$ cat src/rtl/pc_stack_reg.sv
// Program-counter register with a DEPTH-entry circular return-address stack.
// Optional target alignment check is enabled by defining PC_ALIGN_CHK_EN.
module pc_stack_reg #(
  parameter int unsigned       WIDTH     = 32,
  parameter logic [WIDTH-1:0]  RESET_VEC = '0,
  parameter int unsigned       STEP      = 4,
  parameter int unsigned       DEPTH     = 4
) (
  input  logic                       clk,
  input  logic                       rst,
  input  logic                       ena,
  input  logic [2:0]                 op,
  input  logic [WIDTH-1:0]           data_in,
  output logic [WIDTH-1:0]           data_out,
  output logic [$clog2(DEPTH):0]     ras_depth,
  output logic                       ras_empty,
  output logic                       ras_full,
  output logic                       ras_ovf,
  output logic                       err
);

  localparam int unsigned      PW      = $clog2(DEPTH);
  localparam int unsigned      DW      = PW + 1;
  localparam logic [WIDTH-1:0] STEP_W  = WIDTH'(STEP);
  localparam logic [DW-1:0]    DEPTH_W = DW'(DEPTH);

  typedef enum logic [2:0] {
    OP_HOLD   = 3'b000,
    OP_INC    = 3'b001,
    OP_BRANCH = 3'b010,
    OP_JUMP   = 3'b011,
    OP_CALL   = 3'b100,
    OP_RET    = 3'b101,
    OP_RSV6   = 3'b110,
    OP_RSV7   = 3'b111
  } op_e;

  logic [WIDTH-1:0] pc_q, pc_d;
  logic [PW-1:0]    sp_q, sp_d;      // next slot to write; top entry is sp_q-1
  logic [DW-1:0]    depth_q, depth_d;
  logic             ovf_q, ovf_d;
  logic             err_q, err_d;
  logic [WIDTH-1:0] mem_q [DEPTH];
  logic             push;
  logic [WIDTH-1:0] target;
  logic             misaligned;
  logic [PW-1:0]    top_idx;

  assign top_idx = sp_q - 1'b1;

  always_comb begin
    case (op_e'(op))
      OP_BRANCH:        target = pc_q + data_in;
      OP_JUMP, OP_CALL: target = data_in;
      default:          target = pc_q;
    endcase
  end

`ifdef PC_ALIGN_CHK_EN
  localparam logic [WIDTH-1:0] ALIGN_MASK = STEP_W - 1'b1;
  assign misaligned = |(target & ALIGN_MASK);
`else
  assign misaligned = 1'b0;
`endif

  // NOTE: every always_comb output gets a default first so no path can infer a latch.
  always_comb begin
    pc_d    = pc_q;
    sp_d    = sp_q;
    depth_d = depth_q;
    ovf_d   = ovf_q;
    err_d   = 1'b0;
    push    = 1'b0;
    if (ena) begin
      case (op_e'(op))
        OP_HOLD: ;
        OP_INC:  pc_d = pc_q + STEP_W;
        OP_BRANCH, OP_JUMP: begin
          if (misaligned) err_d = 1'b1;
          else            pc_d  = target;
        end
        OP_CALL: begin
          if (misaligned) begin
            err_d = 1'b1;
          end else begin
            push = 1'b1;
            pc_d = target;
            sp_d = sp_q + 1'b1;
            if (depth_q == DEPTH_W) ovf_d   = 1'b1;
            else                    depth_d = depth_q + 1'b1;
          end
        end
        OP_RET: begin
          if (depth_q == '0) begin
            err_d = 1'b1;
          end else begin
            pc_d    = mem_q[top_idx];
            sp_d    = top_idx;
            depth_d = depth_q - 1'b1;
          end
        end
        default: err_d = 1'b1;
      endcase
    end
  end

  // NOTE: sequential state uses non-blocking assignments so all registers update together.
  always_ff @(posedge clk or negedge rst) begin
    if (!rst) begin
      pc_q    <= RESET_VEC;
      sp_q    <= '0;
      depth_q <= '0;
      ovf_q   <= 1'b0;
      err_q   <= 1'b0;
    end else begin
      pc_q    <= pc_d;
      sp_q    <= sp_d;
      depth_q <= depth_d;
      ovf_q   <= ovf_d;
      err_q   <= err_d;
    end
  end

  // NOTE: stack storage is not reset; depth_q alone defines which entries are valid.
  always_ff @(posedge clk) begin
    if (push) mem_q[sp_q] <= pc_q + STEP_W;
  end

  assign data_out  = pc_q;
  assign ras_depth = depth_q;
  assign ras_empty = (depth_q == '0);
  assign ras_full  = (depth_q == DEPTH_W);
  assign ras_ovf   = ovf_q;
  assign err       = err_q;

endmodule

$ cat config.mk
export PLATFORM = asap7
export DESIGN_NAME = pc_stack_reg
export DESIGN_NICKNAME = d
export VERILOG_FILES = /design/src/rtl/pc_stack_reg.sv
export SDC_FILE = /design/constraint.sdc
export NUM_CORES = 1
export LEC_CHECK = 0
export BUFFER_PORTS_ARGS = -buffer_cell BUFx2_ASAP7_75t_R
export CAP_MARGIN = 20
export CORE_UTILIZATION = 55
export CORNER = TC
export DETAILED_ROUTE_END_ITERATION = 7
export PLACE_DENSITY = 0.75
export SLEW_MARGIN = 20
export SYNTH_ARGS = -nofsm -noshare
export SYNTH_HDL_FRONTEND = slang
export SYNTH_SLANG_ARGS = --single-unit
$ cat constraint.sdc
# times in ps, capacitances in fF
create_clock -name clk -period 565 [get_ports clk]
set_input_delay 113 -clock clk [delete_from_list [all_inputs] [get_ports clk]]
set_output_delay 113 -clock clk [all_outputs]
set_load 2 [all_outputs]
==> results of run 1 <==
per-layer routing:
metal,wire (µm),vias up,global-route usage (%)
M1,-,4954,-
M2,1450,7172,29.4
M3,2020,807,26.0
M4,421,69,2.37
M5,57,0,1.39
M6,0,0,0
M7,0,-,0
state kept, by name, summed over array words and instances, names as in the netlist:
signal and count:
data_out 32, err 1, ras_depth 3, sp_q 2, mem_q 128, ras_ovf 1
layout make-up:
class / instances / area [µm²]
clock buffer: 21 / 5.12
multi-input combinational: 1028 / 108
tap: 130 / 3.79
timing repair buffer: 99 / 7.73
sequential: 167 / 52.1
tie: 39 / 1.71
fill: 1616 / 124
inverter: 104 / 4.56
clock inverter: 10 / 2.07
worst max-delay path by stage:
| stage | startpoint | endpoint | cells past startpoint |
|---|---|---|---|
| final | data_out[6] | data_out[30] | 9 |
| after detailed placement | data_in[0] | data_out[26] | 12 |
| after CTS | data_out[6] | data_out[27] | 9 |
| after global placement | data_in[0] | data_out[26] | 12 |
| after global routing | data_out[6] | data_out[30] | 9 |
| after floorplan | data_out[6] | data_out[27] | 10 |
cell families after synthesis:
logic type                 count (synthesis)
AOI/OAI and AO/OA                        470
buffers and inverters                    201
and+or+nand+nor                          464
adders and majority gates                 14
DFF                                      167
other                                      1
xor gates and xnor gates                  80
through the flow:
| step | util, % | setup WS [ps] |
|---|---|---|
| 2_1_floorplan | - | 108 |
| 3_3_place_gp | 57.5 | 66.9 |
| 3_5_place_dp | 57.5 | 66.5 |
| 4_1_cts | 59.9 | 71.2 |
| 5_1_grt | 59.9 | 57.4 |
| 6_report | 59.9 | 65.3 |
Yosys cell counts (2+ instances only):
library cell	count
AND2x2	89
AND3x1	40
AND4x1	16
AND5x1	3
AO211x2	2
AO21x1	185
AO221x1	27
AO22x1	15
AO31x2	3
AO32x1	7
AOI211x1	5
AOI21x1	19
AOI221x1	4
AOI22x1	6
BUFx2	93
BUFx3	2
BUFx6f	2
DFFASRHQNx1	39
DFFHQNx1	128
INVx1	104
MAJx2	13
NAND2x1	96
NAND3x1	3
NOR2x1	84
NOR3x1	5
OA211x2	67
OA21x2	68
OA222x2	3
OA22x2	6
OA31x2	3
OAI21x1	48
OR2x2	55
OR3x1	43
OR4x1	19
OR5x1	9
XNOR2x2	75
XOR2x2	4
power groups by stage:
stage	registers (mW)	logic, mW	clock network (mW)
floorplan	0.771	1.30	0
global placement	0.817	1.43	0
detailed placement	0.819	1.44	0
CTS	0.807	1.44	0.359
global route	0.819	1.51	0.370
finish	0.808	1.45	0.359
==> metrics.md, run 1 <==
| Metric | Value |
|---|---|
| Most frequent cells in the layout | `184 x AO21x1, 128 x DFFHQNx1, 103 x INVx1` |
| Post-route design area | `around 190 µm²` |
| Worst EP required | `644 ps` |
| Reg2Reg Capture Point | `data_out[30]` |
| DR vias | `~13,000` |
| Clk sinks | `approximately 170` |
| Pleak | `roughly 140 nW` |
| Crit share post-route | `between 80% and 90%` |
| Synth Register Bits | `approximately 170` |
| Post-route insts no fill | `about 1,600` |
| Final hold vios | `0` |
| Flop pwr share | `30.9%` |
| Die area | `388 µm²` |
| Post-DP HPWL | `around 2900 µm` |
| Starting density of the core | `roughly 56%` |
| Net Switching | `roughly 1 mW` |
| N_diodes | `0` |
| Post-synth cell types | `between 40 and 50` |
| DRC Markers | `0` |
| DR iter-0 viols | `388` |
| Max Slew Vio Count | `0` |
| Share of cells above drive strength 1 | `35.6%` |
| Final setup viols | `0` |
| Largest family of logic cells by synthesized area | `compound AO/OA/AOI/OAI gates` |
| MaxCap Viol Count | `0` |
| Post-synthesis xor/xnor area fraction | `under 10%` |
| Number of gates resized after CTS | `0` |
| IO Pins | `between 70 and 80` |
| Synth area leaders | `DFFHQNx1 22%, AO21x1 9.4%, DFFASRHQNx1 8.6%` |
| Peak supply drop | `about 4.2 mV` |
| CP top delay family | `simple AND/OR/NAND/NOR gates` |
| Status | `finished clean` |
| Num CTS Buffers | `17` |
| Dpl cell area | `between 150 and 200 µm²` |
| Cell count after synthesis | `~1,400` |
| Vias in the first global route | `between 10,000 and 15,000` |
| Nets | `~1,500` |
| Worst-Skew Late Latency | `~90 ps` |
| Worst-margin pin slew | `between 200 and 250 ps` |
| First-pass GRT wire length | `around 6100 µm` |
| Period minus WS final | `between 400 and 500 ps` |
| Worst Reg-to-Reg Cells | `9` |
| Area Overhead vs Synth | `7.63%` |
| Worst-path clk slew | `20 ps` |
| # Post-CTS Setup Buffers | `0` |
| CTS Buffer Depth | `2` |
| Synth warnings | `1` |
| TNS Setup | `0 ps` |
| WL final | `approximately 3900 µm` |
| Clock share of power | `13.7%` |
| Leading cell type in the layout, fill and taps excluded | `AO21x1` |
| Hold WC Path Type | `in -> async` |
| Hold WS | `between 40 and 50 ps` |
| Cell taking the most area after synthesis | `DFFHQNx1` |
| RSZ-0062 raised after global routing | `false` |
| Synth Flop Type | `DFFHQNx1` |
| Total GRT Usage | `about an eighth` |
| Int Pwr | `1.60 mW` |
| Cell total after placement | `1,567` |
| CP peak stage delay | `~85 ps` |
| Fin Clk Skew | `between 9 and 10 ps` |
| Syn_area_per_cell | `0.123 µm²` |
| Sequential share of the synthesized area | `between 30% and 40%` |
| Routed vias/inst | `8.14` |
| Power Density | `about 14,000 mW/mm²` |
| DR WL/cell | `2.47 µm` |
| Row cnt | `65` |
| Reg-to-Reg Start | `data_out[6]` |
| Worst path arrival time | `between 500 and 600 ps` |
| CP Class | `reg -> reg` |
| Complex-gate fraction of the synthesized area | `between 20 and 30%` |
| Comb power frac | `between 50% and 60%` |
| Antenna-violating nets left | `0` |
| Worst-path fanout max | `6` |
| Pin count of the biggest net entering global routing | `~120` |
| Crit path launch type | `register` |
| Fmax achieved | `approximately 2000 MHz` |
| CTS hold repair buffers | `0` |
| Die Wd | `around 20 µm` |
| Design Power | `2.61 mW` |
| Max H-tree Level | `4` |
| Port Buffers | `between 70 and 80` |
| Synth async-reset ratio | `between 20% and 30%` |
| Root Driver | `BUFx4` |
| First drt pass iteration count | `4` |
| RePlAce Congestion | `0.598` |
| Max-slew headroom | `around a third` |
| Setup slack, reg-to-reg | `approximately 65 ps` |
| Core box area | `310 µm²` |
| CP Capture Type | `register` |
| Overflow after GRT | `0` |
| TritonCTS clock tree | `built` |
| Synthesized area | `~170 µm²` |
| Worst-path cell chain | `OR5x1, OR5x1, OR3x1, OR4x1, OR3x1, AND2x2, AOI221x1, AOI22x1, OA21x2` |
| Fraction of the mapped netlist area in simple logic gates | `24.4%` |
| Synth top area share | `a little over a fifth` |
| WP buf/inv | `0` |
| Die height | `about 20 µm` |
| Net Sw Frac | `between 30 and 40%` |
| Critical path's slowest cell | `DFFASRHQNx1` |
| Post-synthesis adder-cell area fraction | `around 1.1%` |
Note: power is estimated with default switching activity, not from simulation.
==> run 2: changes to the inputs <==
clock period = 480 ps   (was 565 ps; I/O delays follow)
==> run 2 against run 1 <==
Combinational power is 21% higher. Critical path depth stayed put. Register-to-register slack worse by 46 ps. Global-route usage is 0.19 points higher. First-iteration DRC count is 14% lower. Maximum frequency is 8.4% higher. Final cell count is 2.0% higher. Critical path type unchanged. Largest cell class unchanged. Highest routed layer unchanged.
==> metrics.md, run 2 (synthesis results as in run 1) <==
| Metric | Value |
|---|---|
| Reg-to-Reg Start | `data_out[6] (unchanged)` |
| Power Density | `16,400 mW/mm² (was 14,100 mW/mm²)` |
| Most frequent cells in the layout | `184 x AO21x1, 128 x DFFHQNx1, 103 x INVx1 (unchanged)` |
| Max H-tree Level | `4 (unchanged)` |
| Port Buffers | `76 (unchanged)` |
| Starting density of the core | `55.6% (unchanged)` |
| RePlAce Congestion | `0.606 (was 0.598)` |
| DR WL M3 | `2080 µm (was 2020 µm)` |
| Number of gates resized after CTS | `0 (unchanged)` |
| Vias in the first global route | `12,000 (was 11,600)` |
| Period minus WS final | `461 ps (was 500 ps)` |
| MaxCap Viol Count | `0 (unchanged)` |
| RSZ-0062 raised after global routing | `false (unchanged)` |
| Final core occ | `60.9% (was 59.9%)` |
| Worst-Skew Late Latency | `88 ps (was 89 ps)` |
| Hold WC Path Type | `in -> async (unchanged)` |
| Reg2Reg Capture Point | `data_out[27] (was data_out[30])` |
| Root Driver | `BUFx4 (unchanged)` |
| Final setup viols | `0 (unchanged)` |
| DR iter-0 viols | `332 (was 388)` |
| Peak supply drop | `4.44 mV (was 4.16 mV)` |
| Fin Clk Skew | `6.97 ps (was 9.30 ps)` |
| Worst-margin pin slew | `211 ps (was 217 ps)` |
| Cell total after placement | `1,598 (was 1,567)` |
| Routed vias/inst | `8.24 (was 8.14)` |
| TritonCTS clock tree | `built (unchanged)` |
| Core box area | `310 µm² (unchanged)` |
| TNS Setup | `0 ps (unchanged)` |
| DR vias | `13,400 (was 13,000)` |
| Clk sinks | `167 (unchanged)` |
| Design Power | `3.09 mW (was 2.61 mW)` |
| Pleak | `147 nW (was 143 nW)` |
| Die height | `19.7 µm (unchanged)` |
| Worst Reg-to-Reg Cells | `9 (unchanged)` |
| Pre-CTS WS | `11.8 ps (was 66.5 ps)` |
| Antenna-violating nets left | `0 (unchanged)` |
| IO Pins | `77 (unchanged)` |
| Post-DP HPWL | `2990 µm (was 2870 µm)` |
| Routed wl M4 | `414 µm (was 421 µm)` |
| First drt pass iteration count | `4 (unchanged)` |
| Die area | `388 µm² (unchanged)` |
| Leading cell type in the layout, fill and taps excluded | `AO21x1 (unchanged)` |
| CP Capture Type | `register (unchanged)` |
| Area Overhead vs Synth | `9.43% (was 7.63%)` |
| CTS hold repair buffers | `0 (unchanged)` |
| Max-slew headroom | `34.1% (was 32.1%)` |
| Total GRT Usage | `12.5% (was 12.3%)` |
| Storage cell area | `52.1 µm² (unchanged)` |
| Nets | `1,526 (was 1,495)` |
| Overflow after GRT | `0 (unchanged)` |
| Worst-path fanout max | `7 (was 6)` |
| DRC Markers | `0 (unchanged)` |
| Crit share post-route | `96.1% (was 88.5%)` |
| Fin worst setup slack | `18.8 ps (was 65.3 ps)` |
| Largest register FFs | `128 (unchanged)` |
| WL final | `4030 µm (was 3940 µm)` |
| Num CTS Buffers | `17 (unchanged)` |
| # Post-CTS Setup Buffers | `0 (unchanged)` |
| Max Slew Vio Count | `0 (unchanged)` |
| Row cnt | `65 (unchanged)` |
| Worst-path clk slew | `20 ps (about the same)` |
| Worst path arrival time | `541 ps (was 578 ps)` |
| Pin count of the biggest net entering global routing | `71 (was 117)` |
| Final hold vios | `0 (unchanged)` |
| Crit path launch type | `register (unchanged)` |
| Setup slack, reg-to-reg | `19 ps (was 65 ps)` |
| Fmax achieved | `2170 MHz (was 2000 MHz)` |
| Post-route insts no fill | `1,630 (was 1,598)` |
| DRT M2 WL | `1450 µm (unchanged)` |
| Die Wd | `19.7 µm (unchanged)` |
| N_diodes | `0 (unchanged)` |
| Share of cells above drive strength 1 | `37.0% (was 35.6%)` |
| Critical Path Start | `data_out[6] (unchanged)` |
| CTS Buffer Depth | `2 (unchanged)` |
| Worst EP required | `560 ps (was 644 ps)` |
| Most flop-heavy register | `mem_q (unchanged)` |
| DR WL/cell | `2.47 µm (about the same)` |
| First-pass GRT wire length | `6180 µm (was 6080 µm)` |
| # fillers | `1,623 (was 1,616)` |
| Area of the multi-input gates | `108 µm² (unchanged)` |
| CP Class | `reg -> reg (unchanged)` |
| Status | `finished clean (unchanged)` |
## run 2: power breakdown
group | total (mW) | switching [mW] | leakage [nW] | internal, mW
Clock | 0.403 | 0.190 | 8.55 | 0.213
Sequential | 0.937 | 0.172 | 36.2 | 0.765
Combinational | 1.75 | 0.852 | 102 | 0.896
## run 2: through the flow
stage	hold slack, ps	cell area [µm²]
CTS	40.5	189
global route	34.4	189
floorplan	53.6	174
detailed placement	55.6	181
finish	34.2	189
global placement	55.5	181
## run 2: cell type report
cell class                      count  share of cell area (%)
Tie cell                           39                   0.905
Inverter                          104                    2.42
Clock inverter                     11                    1.58
Multi-Input combinational cell   1028                    57.5
Sequential cell                   167                    27.6
Clock buffer                       21                    2.37
Tap cell                          130                    2.01
Timing Repair Buffer              130                    5.60
## run 2: worst max-delay path, cell delays in order (launching register included)
cell and delay, ps:
DFFASRHQNx1 63, OR5x1 59, OR5x1 66, OR3x2 53
OR5x1 52, XNOR2x1 34, AO21x1 36, OR4x1 40
OR3x1 29, AND4x2 19
## run 2: worst max path at each step
stage | endpoint | slack [ps]
finish | data_out[27] | 19
global route | data_out[27] | 14
CTS | data_out[27] | 25
detailed placement | data_out[26] | 12
global placement | data_out[26] | 13
floorplan | data_out[27] | 23
## run 2: routing by layer
metal  part of all wire, %  track usage [%]  vias up
M1                       -                -     5017
M2                      36             28.4     7431
M3                      52             27.1      897
M4                      10             2.34       81
M5                     2.2             2.28        0
M6                       0                0        0
M7                       0                0        -
